==> config.mk <==
export PLATFORM = asap7
export DESIGN_NAME = key_pulse_gen
export DESIGN_NICKNAME = d
export VERILOG_FILES = /design/src/rtl/key_pulse_gen_pkg.sv /design/src/rtl/key_debounce_ch.sv /design/src/rtl/key_pulse_gen.sv
export SDC_FILE = /design/constraint.sdc
export NUM_CORES = 1
export LEC_CHECK = 0
export BUFFER_PORTS_ARGS = -buffer_cell BUFx2_ASAP7_75t_R
export CAP_MARGIN = 30
export CORE_MARGIN = 1.5
export CORE_UTILIZATION = 45
export CORNER = TC
export DETAILED_ROUTE_END_ITERATION = 16
export PLACE_DENSITY = 0.63
export SYNTH_ARGS = -nofsm -noshare
export SYNTH_HDL_FRONTEND = slang
export SYNTH_SLANG_ARGS = --single-unit
==> constraint.sdc <==
# times in ps, capacitances in fF
create_clock -name clk -period 270 [get_ports clk]
set_input_delay 40.5 -clock clk [delete_from_list [all_inputs] [get_ports clk]]
set_output_delay 40.5 -clock clk [all_outputs]
set_load 0.5 [all_outputs]
==> src/rtl/key_pulse_gen_pkg.sv <==
// Shared constants for the push-button pulse generator: channel priority order and default debounce sizing.
package key_pulse_gen_pkg;

  localparam int DEBOUNCE_CYCLES_DEF = 4;
  localparam int CNT_W_DEF           = 8;
  localparam int NUM_CH              = 3;

  // Enum value doubles as bit index into per-channel vectors; lower index wins.
  typedef enum logic [1:0] {
    CH_A = 2'd0,
    CH_B = 2'd1,
    CH_C = 2'd2
  } ch_e;

  function automatic logic [NUM_CH-1:0] prio_grant(input logic [NUM_CH-1:0] pend);
    prio_grant = '0;
    if (pend[CH_A])      prio_grant[CH_A] = 1'b1;
    else if (pend[CH_B]) prio_grant[CH_B] = 1'b1;
    else if (pend[CH_C]) prio_grant[CH_C] = 1'b1;
  endfunction

endpackage

==> src/rtl/key_debounce_ch.sv <==
// Purpose: synchronize and debounce one raw button, flag the debounced 0->1 transition.
// Latency: rise asserts combinationally on the edge the stable level flips, DEBOUNCE_CYCLES+1 edges after first sample.
// Backpressure: none; rise is a single-edge strobe the parent must capture.
module key_debounce_ch #(
  parameter int DEBOUNCE_CYCLES = 4,
  parameter int CNT_W           = 8
) (
  input  logic clk,
  input  logic rst,
  input  logic btn,
  output logic rise
);

  localparam logic [CNT_W-1:0] CNT_LAST = CNT_W'(DEBOUNCE_CYCLES - 1);

  logic             sync1;
  logic             sync2;
  logic             stable;
  logic [CNT_W-1:0] cnt;
  logic             accept;

  assign accept = (sync2 != stable) && (cnt == CNT_LAST);
  assign rise   = accept && sync2;

  always_ff @(posedge clk or negedge rst) begin
    if (!rst) begin
      sync1  <= 1'b0;
      sync2  <= 1'b0;
      stable <= 1'b0;
      cnt    <= '0;
    end else begin
      sync1 <= btn;
      sync2 <= sync1;
      if (sync2 == stable) begin
        cnt <= '0;
      end else if (accept) begin
        stable <= sync2;
        cnt    <= '0;
      end else begin
        cnt <= cnt + CNT_W'(1);
      end
    end
  end

endmodule

==> src/rtl/key_pulse_gen.sv <==
// Purpose: three debounced buttons -> one-cycle A/B/C press pulses, A > B > C priority, drop flag on lost press.
// Latency: uncontended pulse is high the cycle after edge e0+DEBOUNCE_CYCLES+2 (e0 = first edge sampling the press).
// Backpressure: none downstream; a press arriving while its own channel is still pending is discarded and flagged.
module key_pulse_gen
  import key_pulse_gen_pkg::*;
#(
  parameter int DEBOUNCE_CYCLES = DEBOUNCE_CYCLES_DEF,
  parameter int CNT_W           = CNT_W_DEF
) (
  input  logic clk,
  input  logic rst,
  input  logic btn_a,
  input  logic btn_b,
  input  logic btn_c,
  output logic A,
  output logic B,
  output logic C,
  output logic drop
);

  logic [NUM_CH-1:0] btn;
  logic [NUM_CH-1:0] rise;
  logic [NUM_CH-1:0] pend;
  logic [NUM_CH-1:0] grant;
  logic [NUM_CH-1:0] drop_hit;

  assign btn = {btn_c, btn_b, btn_a};

  for (genvar i = 0; i < NUM_CH; i++) begin : g_ch
    key_debounce_ch #(
      .DEBOUNCE_CYCLES(DEBOUNCE_CYCLES),
      .CNT_W          (CNT_W)
    ) u_ch (
      .clk (clk),
      .rst (rst),
      .btn (btn[i]),
      .rise(rise[i])
    );
  end

  assign grant    = prio_grant(pend);
  // A rise that coincides with its own grant re-arms the bit instead of dropping.
  assign drop_hit = rise & pend & ~grant;

  always_ff @(posedge clk or negedge rst) begin
    if (!rst) begin
      pend <= '0;
      A    <= 1'b0;
      B    <= 1'b0;
      C    <= 1'b0;
      drop <= 1'b0;
    end else begin
      pend <= (pend & ~grant) | rise;
      A    <= grant[CH_A];
      B    <= grant[CH_B];
      C    <= grant[CH_C];
      drop <= |drop_hit;
    end
  end

endmodule

==> asap7_excerpts/config.mk <==
# From asap7/config.mk (excerpt)
# The design's config.mk overrides what is set with ?=.
export DONT_USE_CELLS          = *x1p*_ASAP7* *xp*_ASAP7*
export DONT_USE_CELLS          += SDF* ICG*
export MIN_ROUTING_LAYER       ?= M2
export MIN_CLK_ROUTING_LAYER   ?= M4
export MAX_ROUTING_LAYER       ?= M7
==> asap7_excerpts/tech.lef <==
# From asap7/lef/asap7_tech_1x_201209.lef (excerpt)
LAYER M1
  TYPE ROUTING ;
  DIRECTION VERTICAL ;
  PITCH 0.036 ;
  WIDTH 0.018 ;
END M1
LAYER M2
  TYPE ROUTING ;
  DIRECTION HORIZONTAL ;
  WIDTH 0.018 ;
  PITCH 0.045 0.036 ;
END M2
LAYER M3
  TYPE ROUTING ;
  DIRECTION VERTICAL ;
  PITCH 0.036 ;
  WIDTH 0.018 ;
END M3
LAYER M4
  TYPE ROUTING ;
  DIRECTION HORIZONTAL ;
  PITCH 0.048 ;
  WIDTH 0.024 ;
END M4
LAYER M5
  TYPE ROUTING ;
  DIRECTION VERTICAL ;
  PITCH 0.048 ;
  WIDTH 0.024 ;
END M5
LAYER M6
  TYPE ROUTING ;
  DIRECTION HORIZONTAL ;
  PITCH 0.064 ;
  WIDTH 0.032 ;
END M6
LAYER M7
  TYPE ROUTING ;
  DIRECTION VERTICAL ;
  PITCH 0.064 ;
  WIDTH 0.032 ;
  TYPE ROUTING ;
  DIRECTION VERTICAL ;
END M7
# From asap7/lef/asap7sc7p5t_28_R_1x_220121a.lef (excerpt)
SITE asap7sc7p5t
  CLASS CORE ;
  SIZE 0.054 BY 0.270 ;
END asap7sc7p5t
==> asap7_excerpts/setRC.tcl <==
# From asap7/setRC.tcl (excerpt)
# Resistance in kohm and capacitance in fF, per um of wire. Final timing uses extracted values instead.
set_layer_rc -layer M2 -resistance 4.62311E-02 -capacitance 1.84542E-01
set_layer_rc -layer M3 -resistance 3.63251E-02 -capacitance 1.53955E-01
set_layer_rc -layer M4 -resistance 2.03083E-02 -capacitance 1.89434E-01
set_layer_rc -layer M5 -resistance 1.93005E-02 -capacitance 1.71593E-01
set_layer_rc -layer M6 -resistance 1.18619E-02 -capacitance 1.76146E-01
set_layer_rc -layer M7 -resistance 1.25311E-02 -capacitance 1.47030E-01
set_wire_rc -signal -resistance 3.23151E-02 -capacitance 1.73323E-01
set_wire_rc -clock -resistance 5.13971E-02 -capacitance 1.44549E-01
==> asap7_excerpts/cells.lib <==
/* An excerpt, not the whole library; the values are those that the flow read. It holds, for a
   selection of cell families, the type with the most instances after synthesis of run 1. It also
   covers part of the worst setup path after synthesis of run 1. Some of that path's arcs have their
   delay table, in full. Units and nominal conditions, the same in each file, are given once. Other
   cells, attributes and tables are omitted. */
/* asap7/lib/NLDM/asap7sc7p5t_INVBUF_RVT_TT_nldm_220122.lib.gz */
library (asap7sc7p5t_INVBUF_RVT_TT_nldm_211120) {
  delay_model : table_lookup;
  capacitive_load_unit (1,ff);
  leakage_power_unit : "1pW";
  time_unit : "1ps";
  voltage_unit : "1V";
  input_threshold_pct_fall : 50;
  input_threshold_pct_rise : 50;
  nom_temperature : 25;
  nom_voltage : 0.7;
  output_threshold_pct_fall : 50;
  output_threshold_pct_rise : 50;
  slew_lower_threshold_pct_fall : 10;
  slew_lower_threshold_pct_rise : 10;
  slew_upper_threshold_pct_fall : 90;
  slew_upper_threshold_pct_rise : 90;
  operating_conditions (PVT_0P7V_25C) {
    process : 1;
    temperature : 25;
    voltage : 0.7;
  }
  cell (INVx1_ASAP7_75t_R) {
    area : 0.04374;
    leakage_power () {
      value : 51.1588;
    }
    pin (Y) {
      direction : output;
      function : "!A";
    }
    pin (A) {
      direction : input;
      capacitance : 0.619928;
    }
  }
}
/* asap7/lib/NLDM/asap7sc7p5t_OA_RVT_TT_nldm_211120.lib.gz */
library (asap7sc7p5t_OA_RVT_TT_nldm_211120) {
  lu_table_template (delay_template_7x7_x1) {
    variable_1 : input_net_transition;
    variable_2 : total_output_net_capacitance;
  }
  cell (OAI21x1_ASAP7_75t_R) {
    area : 0.11664;
    leakage_power () {
      value : 140.085;
    }
    pin (Y) {
      direction : output;
      function : "(!A1 * !A2) + (!B)";
      timing () {
        related_pin : "A2";
        timing_sense : negative_unate;
        timing_type : combinational;
        cell_rise (delay_template_7x7_x1) {
          index_1 ("5, 10, 20, 40, 80, 160, 320");
          index_2 ("0.72, 1.44, 2.88, 5.76, 11.52, 23.04, 46.08");
          values ( \
            "10.3322, 13.1683, 18.7966, 29.9517, 52.2451, 96.7766, 185.788", \
            "11.6909, 14.5349, 20.1832, 31.3675, 53.6559, 98.1501, 187.188", \
            "14.1583, 17.2087, 22.8561, 34.0502, 56.3046, 100.952, 189.98", \
            "17.7709, 21.4119, 27.9083, 39.3948, 61.8334, 106.403, 195.057", \
            "22.9054, 27.3503, 35.5232, 49.1045, 72.5953, 117.166, 206.036", \
            "29.9966, 36.0839, 46.4939, 63.1631, 91.4179, 138.746, 228.205", \
            "40.5997, 48.6266, 61.9226, 83.4973, 119.041, 175.968, 270.975" \
          );
        }
      }
    }
    pin (A1) {
      direction : input;
      capacitance : 1.1124;
    }
    pin (A2) {
      direction : input;
      capacitance : 0.952497;
    }
    pin (B) {
      direction : input;
      capacitance : 1.25069;
    }
  }
}
/* asap7/lib/NLDM/asap7sc7p5t_SEQ_RVT_TT_nldm_220123.lib */
library (asap7sc7p5t_SEQ_RVT_TT_nldm_220123) {
  cell (DFFASRHQNx1_ASAP7_75t_R) {
    area : 0.37908;
    leakage_power () {
      value : 288.555;
    }
    pin (QN) {
      direction : output;
      function : "IQN";
    }
    pin (CLK) {
      direction : input;
      capacitance : 0.462899;
    }
    pin (D) {
      direction : input;
      capacitance : 0.561679;
    }
    pin (RESETN) {
      direction : input;
      capacitance : 0.73979;
    }
    pin (SETN) {
      direction : input;
      capacitance : 1.07945;
    }
    ff (IQN,IQNN) {
      clear : "!SETN";
      clocked_on : "CLK";
      next_state : "!D";
      preset : "!RESETN";
    }
  }
}
/* asap7/lib/NLDM/asap7sc7p5t_SIMPLE_RVT_TT_nldm_211120.lib.gz */
library (asap7sc7p5t_SIMPLE_RVT_TT_nldm_211120) {
  lu_table_template (delay_template_7x7_x1) {
    variable_1 : input_net_transition;
    variable_2 : total_output_net_capacitance;
  }
  cell (OR5x1_ASAP7_75t_R) {
    area : 0.11664;
    pin (Y) {
      direction : output;
      function : "(A) + (B) + (C) + (D) + (E)";
      timing () {
        related_pin : "D";
        timing_sense : positive_unate;
        timing_type : combinational;
        cell_fall (delay_template_7x7_x1) {
          index_1 ("5, 10, 20, 40, 80, 160, 320");
          index_2 ("0.72, 1.44, 2.88, 5.76, 11.52, 23.04, 46.08");
          values ( \
            "44.6908, 49.2115, 56.4954, 68.3549, 88.8618, 127.063, 201.907", \
            "45.8259, 50.3696, 57.6235, 69.4994, 90.048, 128.197, 203.048", \
            "47.8468, 52.3726, 59.6515, 71.5095, 92.0576, 130.219, 205.047", \
            "51.3961, 55.9351, 63.1926, 75.0521, 95.6129, 133.757, 208.621", \
            "56.8545, 61.5112, 68.937, 80.9289, 101.544, 139.736, 214.59", \
            "64.6444, 69.4907, 77.1637, 89.4684, 110.467, 149.096, 224.027", \
            "76.0607, 81.3462, 89.5397, 102.439, 123.923, 162.694, 238.036" \
          );
        }
      }
    }
    pin (A) {
      direction : input;
      capacitance : 0.516661;
    }
    pin (B) {
      direction : input;
      capacitance : 0.469667;
    }
    pin (C) {
      direction : input;
      capacitance : 0.468006;
    }
    pin (D) {
      direction : input;
      capacitance : 0.468636;
    }
    pin (E) {
      direction : input;
      capacitance : 0.505944;
    }
  }
}
Yosys cells after proc, flatten, opt, wreduce, memory -nomap -nowiden
Cells that the tools add are included.
{"block": "totals", "wordCells": 58, "reg_bits": 40, "output_inout_bits": 4, "in_bits": 5}
{"block": "op_classes", "muxes": 11, "bitwise_logic": 8, "add_sub_neg": 3, "eq_ne": 9, "n_reduce_logical": 10}
{"operator": "$mux W8", "count": 6}
{"operator": "$add A8 B1 Y8 const B", "count": 3}
{"operator": "$eq A8 B2 Y1 const B", "count": 3}
{"operator": "$and A3 B3 Y3", "count": 3}
{"operator": "$logic_and A1 B1 Y1", "count": 6}
{"operator": "$reduce_and A2 Y1", "count": 3}
{"operator": "$mux W1", "count": 4}
{"operator": "$eq A1 B1 Y1", "count": 3}
{"operator": "$ne A1 B1 Y1", "count": 3}
{"operator": "$not A1 Y1", "count": 3}
{"operator": "$not A3 Y3", "count": 1}
{"operator": "$or A3 B3 Y3", "count": 1}
{"operator": "$reduce_or A3 Y1", "count": 1}
{"operator": "$mux W2", "count": 1}

Depth between registers and ports, before layout
Gate-level depths: netlist of run 1.
{"block": "depth", "depth_word": 6, "ltp_mapped": 4}

Cells and area by module
A second synthesis of run 1 with hierarchy kept.
{"block": "hier_totals", "cells_unflattened": 150, "area_unflattened_um2": 26.069}
{"mod": "key_debounce_ch", "cells_each": 43, "area_each_um2": 7.465, "n_inst": 3, "seq_area_each_um2": 4.170}
{"mod": "key_pulse_gen", "cells_each": 21, "area_each_um2": 3.674, "n_inst": 1, "seq_area_each_um2": 2.654}

Least setup slack after synthesis of run 1
No wires, ideal clock.
{"block": "synth_path", "path_kind": "register to register", "startpoint": "reg g_ch[1].u_ch.cnt[1]", "endpoint": "reg g_ch[1].u_ch.cnt[6]", "setup_time_ps": 19.7, "path_slack_ps": 66.7, "arrival_time_ps": 183.7, "path_stages_with_launch": 4, "cell_sequence": "DFFASRHQNx1 -> OR5x1 -> OAI21x1 -> OA211x2"}
{"block": "synth_between", "elab_chain_cells": 4, "elab_cells_between_ends": 5, "classes_between": "1 x add/sub; 1 x eq/ne; 2 x mux; 1 x reduce/logical"}
{"item": "start: declaration", "line": "key_debounce_ch.sv:19", "text": "logic [CNT_W-1:0] cnt;"}
{"item": "start signal: assignment", "line": "key_debounce_ch.sv:40", "text": "cnt <= cnt + CNT_W'(1);"}
{"item": "branches (longest 2 deep; another with $add A8 B1 Y8)"}
{"item": "$mux W8 (*)", "line": "key_debounce_ch.sv:36", "text": "end else if (accept) begin"}
{"item": "$mux W8 (*)", "line": "key_debounce_ch.sv:34", "text": "if (sync2 == stable) begin"}
Every way passes the cells marked *.
A chain may end at the register's enable or synchronous reset.

Worst setup path in the final report of run 1
{"block": "layout_path", "startpoint": "reg g_ch[1].u_ch.cnt[0]", "endpoint": "reg g_ch[1].u_ch.cnt[6]"}
Same word-level chain as after synthesis.

Cells and area after synthesis of run 1, for the excerpt's cell types
{"cell_type": "DFFASRHQNx1", "count": 40, "area_um2": 15.163}
{"cell_type": "INVx1", "count": 13, "area_um2": 0.569}
{"cell_type": "OAI21x1", "count": 12, "area_um2": 1.400}
{"cell_type": "OR5x1", "count": 3, "area_um2": 0.350}
{"cell_type": "other types (18)", "count": 82, "area_um2": 8.588}
{"cell_type": "total", "count": 150, "area_um2": 26.069}

Slew, load and delay along the worst setup path after synthesis of run 1
No wires, ideal clock.
{"block": "synth_path_start", "path_kind": "register to register", "launch_clock_arrival_ps": 0.0}
{"cell_type": "DFFASRHQNx1", "pins": "CLK -> QN", "edges": "rise -> fall", "in_slew_ps": 0.0, "fanout": 6, "output_load_fF": 4.59, "arc_delay_ps": 73.5, "out_arrival_ps": 73.5}
{"cell_type": "OR5x1", "pins": "D -> Y", "edges": "fall -> fall", "in_slew_ps": 49.0, "fanout": 4, "output_load_fF": 3.41, "arc_delay_ps": 66.7, "out_arrival_ps": 140.1}
{"cell_type": "OAI21x1", "pins": "A2 -> Y", "edges": "fall -> rise", "in_slew_ps": 35.1, "fanout": 1, "output_load_fF": 0.39, "arc_delay_ps": 15.3, "out_arrival_ps": 155.4}
{"cell_type": "OA211x2", "pins": "B -> Y", "edges": "rise -> rise", "in_slew_ps": 20.9, "fanout": 1, "output_load_fF": 0.56, "arc_delay_ps": 28.2, "out_arrival_ps": 183.7}
{"block": "synth_capture", "arrival_time_ps": 183.7, "required_time_ps": 250.3, "path_slack_ps": 66.7}

==> implementation parameters, run 1 <==
Parameter                              Value

STA
  Actual transition at the worst max-transition pin ... 175 ps
  Final hold violation count ... 0
  Achievable clock frequency ... 4540 MHz
  Final-layout setup total negative slack ... 0 ps
  Final critical-path share of the clock period ... 81.6%
  Final-report setup violation count ... 0
  Worst Clk Skew ... 5.16 ps
  Headroom to the max-slew limit ... 45.4%
  Max-slew violation count ... 0
  Unrepaired setup endpoints after global routing ... false
  Final critical-path required period ... 220 ps

Placed design
  HPWL after detailed placement ... 260 um
  Placer congestion estimate ... 0.526
  IO Port Bufs ... 8
  Placed Area ... 29.5 um^2

Power
  VDD IR-drop max ... 3510 uV
  Pwr dens ... 13300 nW/um^2
  Leak pwr ... 0.0186 uW

Drt
  Sum of routed wire segments on M2 ... 148 um
  Number of violations reported at the end of detailed-routing iteration 0 ... 39
  M4 WL ... 26 um
  Average routed wire per standard cell ... 1.42 um
  Number of antenna-violating nets in the routed design ... 0
  Routed via count ... 1580
  Routed vias/inst ... 6.05
  First-pass DRT Iterations ... 2
  Count of unresolved DRC violations after routing ... 0
  Wire length after detailed routing ... 370 um
  Wire length on M3 ... 189 um

Finish
  Nets ... 212
  Cell area after layout ... 30.6 um^2
  Area added between synthesis and finish ... 17.6%
  Fraction of final layout cells with drive strength greater than 1 ... 24.2%
  Number of antenna cells inserted ... 0

Worst setup path
  Largest driver fanout on the critical path ... 7
  Critical Path AT ... 257 ps
  Data required time of the worst path ... 307 ps
  Crit path kind ... reg2reg
  Startpoint types ... flip-flop
  Critical Path Sink Type ... flip-flop

Global routing
  Number of global-route vias before repair ... 1436
  Combined global-route utilization of all metal layers ... 4.16%
  Maximum number of pins on one net before global-route repair ... 41
  Grt total ovfl ... 0
  Global-route wire length before repair ... 609 um

Clock tree
  Number of buffers between clock root and the deepest sink ... 2
  Total setup buffers inserted after CTS ... 0
  CTS Root Cell ... BUFx2
  H-tree lvl count ... 2
  Register clock-pin slew on the reported worst setup and hold paths ... 34 ps
  Cts bufs inserted ... 5
  TritonCTS Sinks ... 40
  Clock tree from TritonCTS ... done
  Number of resized instances in the post-cts repair step ... 0
  Insertion delay to the later sink of the worst-skew pair ... 52 ps

Yosys
  Share of flip-flops with an asynchronous set or reset ... 100%
  Synthesized area ... 26.1 um^2
  Post-Synthesis Cells ... 150
  Top area cells in the synthesized netlist ... DFFASRHQNx1 (58%), OAI21x1 (5.4%), AND2x2 (4.0%)
  Most common cell in the netlist ... DFFASRHQNx1
  Number of warnings reported in the yosys synthesis log ... 1
  Prevailing post-synth register cell ... DFFASRHQNx1
  Sequential share of the synthesized area ... 58.2%
  Commonest cells post-synth ... DFFASRHQNx1 (40), INVx1 (13), AND2x2 (12), OAI21x1 (12)
  Synth Register Bits ... 40
  Biggest area consumer among synthesized cells ... DFFASRHQNx1
  Library cells used by synthesis ... 22
  Avg Inst Size Synth ... 0.174 um^2
  Fraction of post-synthesis cell area in the top cell type by area ... 58.2%

Job
  Maxcap violations ... 0

Floorplan
  DIE WIDTH ... 10.6 um
  Total I/O pin count ... 9
  DIE AREA ... 113 um^2
  Initial core utilization ... 47.3%
  FP Rows ... 27
  Placeable core region ... 55.1 um^2
  Die H ... 10.6 um

Outcome
  Status ... complete, no violations

Min path
  Kind of path behind the tightest hold check ... in2async
-- final cells by class --
class,count,area [um^2]
Clock buffer,7,0.714
Fill cell,285,24.5
Inverter,13,0.569
Multi-Input combinational cell,93,9.86
Sequential cell,40,15.2
Tap cell,54,1.57
Tie cell,40,1.75
Timing Repair Buffer,14,1.02
-- registers in the layout (all words and copies together) (netlist names) --
signal and count:
g_ch.u_ch.stable 3, drop 1, C 1, pend 3, A 1, g_ch.u_ch.sync1 3, g_ch.u_ch.sync2 3, g_ch.u_ch.cnt 24
B 1
-- cell families after synthesis --
kind of cell / synth area share (%)
DFF: 58.2
xor gates and xnor gates: 3.69
other: 0.168
buffers and inverters: 3.86
and+or+nand+nor: 23.1
AOI/OAI and AO/OA: 11.0
-- per-layer routing --
layer / up-vias / part of all wire [%] / GRT usage [%]
M1: 596 / - / -
M2: 904 / 40 / 9.10
M3: 74 / 51 / 8.32
M4: 6 / 7.0 / 1.73
M5: 0 / 1.4 / 1.12
M6: 0 / 0 / 0
M7: - / 0 / 0
-- per-stage QoR --
stage / util [%] / cells / setup WS [ps] / hold WS, ps / power [uW]
3_5_place_dp: 53.5 / 248 / 57.0 / 46.0 / 313
4_1_cts: 55.6 / 261 / 51.0 / 14.6 / 410
3_3_place_gp: 53.5 / 248 / 60.5 / 46.0 / 311
2_1_floorplan: - / 189 / 66.7 / 19.3 / 312
6_report: 55.6 / 261 / 49.6 / 16.2 / 407
5_1_grt: 55.6 / 261 / 44.6 / 13.2 / 422
-- final timing paths --
kind,start,endpoint,slack [ps],cells past startpoint
min reg2reg,g_ch[2].u_ch.sync1,g_ch[2].u_ch.sync2,42,1
max,g_ch[1].u_ch.cnt[0],g_ch[1].u_ch.cnt[6],50,3
max in group asynchronous,rst,g_ch[2].u_ch.sync1,217,1
max reg2reg,g_ch[1].u_ch.cnt[0],g_ch[1].u_ch.cnt[6],50,3
min in group clk,btn_a,g_ch[0].u_ch.sync1,17,3
min,rst,g_ch[2].u_ch.cnt[5],16,1
-- worst max-delay path, stage by stage, from the launching register on --
cell	delay [ps]
DFFASRHQNx1	89
OR5x1	69
OAI21x1	16
OA211x2	29
-- timing repair --
action | CTS | global route
setup endpoints to repair | 0 | 0
hold buffers | 6 | 0
endpoints found under the hold margin | 3 | 0
-- placed cells by master (no fill, tap or decap), drive strengths merged --
cell type  Yosys  layout
NOR2           4       4
AO21           2       2
AOI21          6       6
BUF            3      21
AND3          12      12
OR3            9       9
AND2          12      12
OA211          3       3
AND5           1       1
NAND3          3       3
AO33           1       1
OR5            3       3
TIEHI          1      40
NAND2          6       6
OR4            3       3
AND4           9       9
XOR2           6       6
INV           13      13
DFFASRHQN     40      40
OAI21         12      12
OA21           1       1
-- report_power, final --
group	internal [uW]	switching, uW
Combinational	60.1	56.7
Clock	43.7	52.5
Sequential	155	38.6
Note: power is estimated with default switching activity, not from simulation.
==> run 2: changes to the inputs <==
--- a/config.mk
+++ b/config.mk
@@ -5,13 +5,14 @@
 export SDC_FILE = /design/constraint.sdc
 export NUM_CORES = 1
 export LEC_CHECK = 0
+export ABC_AREA = 1
 export BUFFER_PORTS_ARGS = -buffer_cell BUFx2_ASAP7_75t_R
 export CAP_MARGIN = 30
 export CORE_MARGIN = 1.5
 export CORE_UTILIZATION = 45
 export CORNER = TC
 export DETAILED_ROUTE_END_ITERATION = 16
-export PLACE_DENSITY = 0.63
+export PLACE_DENSITY = 0.65
 export SYNTH_ARGS = -nofsm -noshare
 export SYNTH_HDL_FRONTEND = slang
 export SYNTH_SLANG_ARGS = --single-unit
==> constraint.sdc (replaced) <==
# times in ps, capacitances in fF
create_clock -name clk -period 185 [get_ports clk]
set_input_delay 27.75 -clock clk [delete_from_list [all_inputs] [get_ports clk]]
set_output_delay 27.75 -clock clk [all_outputs]
set_load 0.5 [all_outputs]
==> run 2 against run 1 <==
The run now ends with negative setup slack unresolved. Flip-flop and latch count did not move. Non-clock buffer count rose by 53. Combinational power rose to 2.5 times the previous value. Clock skew fell by 0.30 ps. Power rose by 71%. Global-route usage rose by 0.34 points. Critical path depth rose by 3. Design area rose by 26%. Hold slack got worse by 4.1 ps. Area after synthesis rose by 9.6%. Count of clock-buffer cells in the layout fell by 1. Core utilization rose by 6.6 points. Critical endpoint is now g_ch[0].u_ch.stable.
==> implementation parameters, run 2 <==
Parameter                              Value

Yosys
  Number of warnings reported in the yosys synthesis log ... 1 (unchanged)
  Library cells used by synthesis ... 25 (+14%)
  Most common cell in the netlist ... DFFASRHQNx1
  Biggest area consumer among synthesized cells ... DFFASRHQNx1
  Post-Synthesis Cells ... 185 (+23%)
  Share of flip-flops with an asynchronous set or reset ... 100% (unchanged)
  Synthesized area ... 28.6 um^2 (+9.6%)
  Commonest cells post-synth ... DFFASRHQNx1 (40), INVx1 (37), NOR2x1 (22)
  Fraction of post-synthesis cell area in the top cell type by area ... 53.1% (-5.1 points)
  Prevailing post-synth register cell ... DFFASRHQNx1
  Top area cells in the synthesized netlist ... DFFASRHQNx1 (53%), NOR2x1 (6.7%), INVx1 (5.7%)
  Synth Register Bits ... 40 (unchanged)
  Avg Inst Size Synth ... 0.154 um^2 (-11%)
  Sequential share of the synthesized area ... 53.1% (-5.1 points)

STA
  Max-slew violation count ... 0 (unchanged)
  Worst setup slack after layout ... -23.0 ps (-72.6 ps)
  Headroom to the max-slew limit ... 80.3% (+35 points)
  Final hold violation count ... 0 (unchanged)
  Unrepaired setup endpoints after global routing ... true
  Final-report setup violation count ... 22 (+22)
  Actual transition at the worst max-transition pin ... 62.9 ps (-112 ps)
  WHS ... 12.1 ps (-4.08 ps)
  Final critical-path share of the clock period ... 112% (+31 points)
  Worst Clk Skew ... 4.86 ps (-0.295 ps)
  Final critical-path required period ... 208 ps (-12.4 ps)
  Achievable clock frequency ... 4810 MHz (+6.0%)

Power
  Part of the power in registers ... 37.7% (-10 points)
  Switching power share of the total ... 37.6% (+1.3 points)
  Leak pwr ... 0.0293 uW (+57%)
  Share of power burned in the clock network ... 19.7% (-3.9 points)
  VDD IR-drop max ... 5130 uV (+46%)
  Part of the power in combinational logic ... 42.7% (+14 points)
  Pwr dens ... 18000 nW/um^2 (+35%)
  Net switching component of the power ... 261 uW (+76%)
  Internal power component ... 434 uW (+67%)

Floorplan
  Placeable core region ... 62.2 um^2 (+13%)
  FP Rows ... 29 (+7.4%)
  DIE WIDTH ... 11.0 um (+3.3%)
  Die H ... 11.0 um (+3.3%)
  Initial core utilization ... 46.0% (-1.3 points)
  Total I/O pin count ... 9 (unchanged)
  DIE AREA ... 120 um^2 (+6.8%)

Drt
  Number of violations reported at the end of detailed-routing iteration 0 ... 36 (-7.7%)
  Routed via count ... 1830 (+16%)
  Number of antenna-violating nets in the routed design ... 0 (unchanged)
  Average routed wire per standard cell ... 1.14 um (-19%)
  Count of unresolved DRC violations after routing ... 0 (unchanged)
  Wire length after detailed routing ... 407 um (+10%)
  Routed vias/inst ... 5.14 (-15%)
  First-pass DRT Iterations ... 4 (+2)
  M4 WL ... 15 um (-42%)
  Sum of routed wire segments on M2 ... 175 um (+18%)
  Wire length on M3 ... 206 um (+9.0%)

Worst setup path
  Crit path kind ... reg2reg
  Startpoint types ... flip-flop
  Cell depth of the worst flop-to-flop path ... 6 (+3)
  Critical Path Sink Type ... flip-flop
  Data required time of the worst path ... 223 ps (-84 ps)
  Largest driver fanout on the critical path ... 3 (-4)
  Critical Path AT ... 246 ps (-11 ps)

Finish
  Register with the most flip-flops ... g_ch.u_ch.cnt
  Area added between synthesis and finish ... 35.3%
  Number of antenna cells inserted ... 0 (unchanged)
  Commonest cells after routing, fill and taps aside ... BUFx3 (43), DFFASRHQNx1 (40), TIEHIx1 (40)
  Commonest non-fill, non-tap cell in the layout ... BUFx3
  Max FFs per register ... 24 (unchanged)
  Cell area after layout ... 38.6 um^2 (+26%)
  Fraction of final layout cells with drive strength greater than 1 ... 35.9% (+12 points)
  Final instance count without filler cells ... 356 (+36%)
  Nets ... 303 (+43%)

Clock tree
  Number of buffers between clock root and the deepest sink ... 2 (unchanged)
  CTS Root Cell ... BUFx2
  H-tree lvl count ... 2 (unchanged)
  Insertion delay to the later sink of the worst-skew pair ... 53 ps (about the same)
  TritonCTS Sinks ... 40 (unchanged)
  Cts bufs inserted ... 5 (unchanged)
  Clock tree from TritonCTS ... done
  Register clock-pin slew on the reported worst setup and hold paths ... 37 ps (+3 ps)

Job
  Maxcap violations ... 0 (unchanged)

Placed design
  Placer congestion estimate ... 0.546 (+3.6%)
  Worst-case setup slack after placement ... -18.1 ps (-75.1 ps)
  Placed Area ... 36.0 um^2 (+22%)
  Cell count after placement ... 328 (+32%)
  HPWL after detailed placement ... 304 um (+17%)
  IO Port Bufs ... 8 (unchanged)

Global routing
  Global-route wire length before repair ... 713 um (+17%)
  Grt total ovfl ... 0 (unchanged)
  Maximum number of pins on one net before global-route repair ... 27 (-34%)
  Combined global-route utilization of all metal layers ... 4.49% (+0.34 points)
  Number of global-route vias before repair ... 1698 (+18%)

Outcome
  Violated checks ... negative setup slack
  Status ... finished, violations left

Min path
  Kind of path behind the tightest hold check ... in2async
-- run 2: cell families (layout without fill, tap and decap cells) --
| logic type | Yosys count | in the layout | synth area share [%] |
|---|---|---|---|
| compound gates | 25 | 25 | 8.93 |
| simple gates | 76 | 76 | 29.1 |
| xor+xnor | 5 | 5 | 2.81 |
| buf+inv | 38 | 112 | 5.87 |
| flops | 40 | 40 | 53.1 |
| other cells | 1 | 40 | 0.153 |
-- run 2: per-stage QoR --
stage | util [%] | TNS (ps) | total power (uW)
after floorplan | - | -215 | 443
after global placement | 57.8 | -161 | 531
after detailed placement | 57.8 | -195 | 534
after CTS | 61.1 | -275 | 682
after global routing | 62.2 | -461 | 723
final | 62.2 | -280 | 694
-- run 2: layer usage --
layer  vias to the layer above  part of all wire (%)  GRT usage [%]
M2                        1034                    43           9.61
M1                         752                     -              -
M7                           -                     0              0
M4                          10                   3.7           1.52
M5                           0                   2.7           1.47
M3                          34                    51           9.19
M6                           0                     0              0
-- run 2: path summary, 6_finish.rpt --
check,slack [ps],from,end
max,-23,g_ch[0].u_ch.cnt[1],g_ch[0].u_ch.stable
min,12,rst,g_ch[0].u_ch.cnt[4]
max reg2reg,-23,g_ch[0].u_ch.cnt[1],g_ch[0].u_ch.stable
min reg2reg,45,g_ch[0].u_ch.sync1,g_ch[0].u_ch.sync2
max in group asynchronous,139,rst,g_ch[1].u_ch.cnt[3]
min in group clk,19,btn_a,g_ch[0].u_ch.sync1
-- run 2: power groups by stage --
stage	registers [uW]	clock network (uW)	logic, uW
floorplan	275	0	169
global placement	268	0	263
detailed placement	269	0	265
CTS	262	141	280
global route	264	148	311
finish	262	136	296
-- run 2: what timing repair did --
action | in CTS | in global routing
pin swaps | 16 | 12
setup buffers | 4 | 6
endpoints found under the setup margin | 25 | 27
hold buffers | 12 | 0
hold endpoints to repair | 17 | 0
resized for setup | 3 | 3
-- run 2: critical path, stage by stage (launching register included) --
cell and delay [ps]:
DFFASRHQNx1 76, NOR2x2 24, INVx2 11, OR3x2 38, NOR2x2 16, NAND2x1 15, NAND2x2 11
-- run 2: final cells by class --
cell class              count  area, um^2
inverters                  38        1.72
tie cells                  40        1.75
fillers                   361        23.5
clock inverters             1      0.0875
multi-input cells         106        11.9
well taps                  58        1.69
flip-flops and latches     40        15.2
clock buffers               6       0.569
repair buffers             67        5.80
==> run 3: changes to the inputs <==
--- a/config.mk
+++ b/config.mk
@@ -8,6 +8,7 @@
 export ABC_AREA = 1
 export BUFFER_PORTS_ARGS = -buffer_cell BUFx2_ASAP7_75t_R
 export CAP_MARGIN = 30
+export CORE_ASPECT_RATIO = 0.5
 export CORE_MARGIN = 1.5
 export CORE_UTILIZATION = 45
 export CORNER = TC
==> run 3 against run 2 <==
The flow still finishes with violations (negative setup slack). Combinational power decreased by 3%. Register-to-register slack barely moved. Flip-flop and latch count is the same. Sequential power about the same. Core utilization increased by 0.27 points. Maximum frequency is 0.27% lower. Clock power is 19% higher. Via count is 0.93% higher. First-iteration DRC count decreased by 2.8%. Setup slack worse by 0.56 ps. Critical path depth fell by 1. Critical path type unchanged.
==> implementation parameters, run 3 (synthesis results as in run 2) <==
Parameter                              Value

Drt
  Routed via count ... 1847 (+0.93%)
  First-pass DRT Iterations ... 2 (-2)
  Count of unresolved DRC violations after routing ... 0 (unchanged)
  Sum of routed wire segments on M2 ... 170 um (-2.9%)
  Number of antenna-violating nets in the routed design ... 0 (unchanged)
  Wire length after detailed routing ... 429 um (+5.4%)
  Wire length on M3 ... 228 um (+11%)
  Number of violations reported at the end of detailed-routing iteration 0 ... 35 (-2.8%)
  Routed vias/inst ... 5.50 (+6.9%)
  Average routed wire per standard cell ... 1.28 um (+12%)
  M4 WL ... 20 um (+33%)

Worst setup path
  Worst reg2reg startpoint ... g_ch[0].u_ch.cnt[0]
  End of the worst register-to-register path ... pend[0]
  Largest driver fanout on the critical path ... 5 (+2)
  Cell depth of the worst flop-to-flop path ... 5 (-1)
  Startpoint types ... flip-flop
  Crit path kind ... reg2reg
  Maximum single-stage delay on the critical path ... 73 ps (-4 ps)
  Setup slack on the worst flop-to-flop path ... -24 ps (about the same)
  Most common cell on crit path ... NOR2x2
  Count of buffer and inverter cells on the critical path ... 1 (unchanged)
  Crit path max-delay cell type ... DFFASRHQNx1
  Critical Path AT ... 248 ps (+2 ps)
  Data required time of the worst path ... 224 ps (about the same)
  Number of logic stages on the critical path including buffering ... 5 (-1)
  Critical path cell sequence ... NOR2x2 > INVx2 > OR3x2 > NOR2x2 > AND3x4
  Critical Path Sink Type ... flip-flop
  Cell family contributing the most delay on the critical path ... simple AND/OR/NAND/NOR gates

STA
  WHS ... 3.64 ps (-8.44 ps)
  Final hold violation count ... 0 (unchanged)
  Max-slew violation count ... 0 (unchanged)
  Headroom to the max-slew limit ... 83.1% (+2.7 points)
  Unrepaired setup endpoints after global routing ... true
  Worst Clk Skew ... 3.17 ps (-1.70 ps)
  Achievable clock frequency ... 4800 MHz (-0.27%)
  Final critical-path share of the clock period ... 113% (+0.30 points)
  Final critical-path required period ... 209 ps (+0.559 ps)
  Worst setup slack after layout ... -23.5 ps (-0.559 ps)
  Final-layout setup total negative slack ... -267 ps (+13.2 ps)
  Actual transition at the worst max-transition pin ... 54.2 ps (-8.73 ps)
  Final-report setup violation count ... 23 (+4.5%)

Finish
  Max FFs per register ... 24 (unchanged)
  Area added between synthesis and finish ... 32.6%
  Commonest non-fill, non-tap cell in the layout ... BUFx3
  Fraction of final layout cells with drive strength greater than 1 ... 34.8% (-1.1 points)
  Register with the most flip-flops ... g_ch.u_ch.cnt
  Commonest cells after routing, fill and taps aside ... BUFx3 (45), DFFASRHQNx1 (40), TIEHIx1 (40)
  Nets ... 300 (-0.99%)
  Number of antenna cells inserted ... 0 (unchanged)

Floorplan
  Total I/O pin count ... 9 (unchanged)
  Initial core utilization ... 47.1% (+1.1 points)
  Die H ... 8.63 um (-21%)
  Placeable core region ... 60.7 um^2 (-2.4%)
  DIE AREA ... 123 um^2 (+2.4%)
  DIE WIDTH ... 14.3 um (+30%)
  FP Rows ... 20 (-31%)

Job
  Maxcap violations ... 0 (unchanged)

Outcome
  Status ... finished, violations left
  Violated checks ... negative setup slack

Power
  Total chip power ... 713 uW (+2.7%)
  Leak pwr ... 0.0291 uW (-0.58%)
  VDD IR-drop max ... 9980 uV (+95%)
  Pwr dens ... 18800 nW/um^2 (+4.8%)

Global routing
  Number of global-route vias before repair ... 1820 (+7.2%)
  Global-route wire length before repair ... 752 um (+5.5%)
  Maximum number of pins on one net before global-route repair ... 29 (+7.4%)
  Combined global-route utilization of all metal layers ... 4.57% (+0.080 points)
  Grt total ovfl ... 0 (unchanged)

Clock tree
  CTS Root Cell ... BUFx4
  H-tree lvl count ... 2 (unchanged)
  Number of buffers between clock root and the deepest sink ... 2 (unchanged)
  TritonCTS Sinks ... 40 (unchanged)
  Register clock-pin slew on the reported worst setup and hold paths ... 23 ps (-14 ps)
  Insertion delay to the later sink of the worst-skew pair ... 56 ps (+2 ps)
  Clock tree from TritonCTS ... done
  Cts bufs inserted ... 5 (unchanged)

Min path
  Worst hold path depth ... 3
  Startpoint of the tightest hold check path ... btn_b
  Kind of path behind the tightest hold check ... in2reg
  Terminating pin of the worst hold path ... g_ch[1].u_ch.sync1

Placed design
  Worst-case setup slack after placement ... -29.3 ps (-11.1 ps)
  Placer congestion estimate ... 0.501 (-8.1%)
  HPWL after detailed placement ... 317 um (+4.0%)
  IO Port Bufs ... 8 (unchanged)
## run 3: metrics by stage
step           instance area (um^2)  util [%]  std cells
2_1_floorplan                  30.3         -        224
3_3_place_gp                   35.3      58.3        309
3_5_place_dp                   35.3      58.3        309
4_1_cts                        37.5      61.8        333
5_1_grt                        37.9      62.4        336
6_report                       37.9      62.4        336
## run 3: what timing repair did
item | in CTS | in global routing
gates cloned | 0 | 0
hold buffers | 9 | 0
setup buffers | 7 | 3
endpoints found under the hold margin | 15 | 0
pin swaps | 9 | 5
endpoints found under the setup margin | 23 | 24
gates resized for setup | 1 | 2
## run 3: worst max-delay path by stage
stage	start	to	slack, ps
3_5_place_dp	g_ch[0].u_ch.cnt[0]	g_ch[0].u_ch.stable	-29
2_1_floorplan	g_ch[0].u_ch.cnt[0]	g_ch[0].u_ch.stable	-22
4_1_cts	g_ch[0].u_ch.cnt[1]	g_ch[0].u_ch.stable	-23
6_report	g_ch[0].u_ch.cnt[0]	pend[0]	-24
5_1_grt	g_ch[0].u_ch.cnt[1]	g_ch[0].u_ch.stable	-31
3_3_place_gp	g_ch[0].u_ch.cnt[0]	g_ch[0].u_ch.stable	-25
## run 3: layer usage
layer  track usage [%]  up-vias  part of all wire, %
M7                   0        -                    0
M6                   0        0                    0
M5                1.44        0                  2.1
M4                1.35       13                  4.7
M3                10.0       52                   53
M2                9.36     1035                   40
M1                   -      747                    -
## run 3: worst min-delay path, stage by stage
cell and delay [ps]:
BUFx2 15, BUFx2 17, BUFx2 17
## run 3: layout make-up
class | count | area [um^2]
clock inverters | 1 | 0.0729
tie cells | 40 | 1.75
repair buffers | 64 | 5.47
inverters | 38 | 1.72
flip-flops and latches | 40 | 15.2
fillers | 324 | 22.8
multi-input cells | 106 | 11.7
clock buffers | 7 | 0.787
well taps | 40 | 1.17
## run 3: report_power, final
part,internal (uW),switching [uW]
Clock,79.0,83.5
Combinational,146,142
Sequential,228,34.5
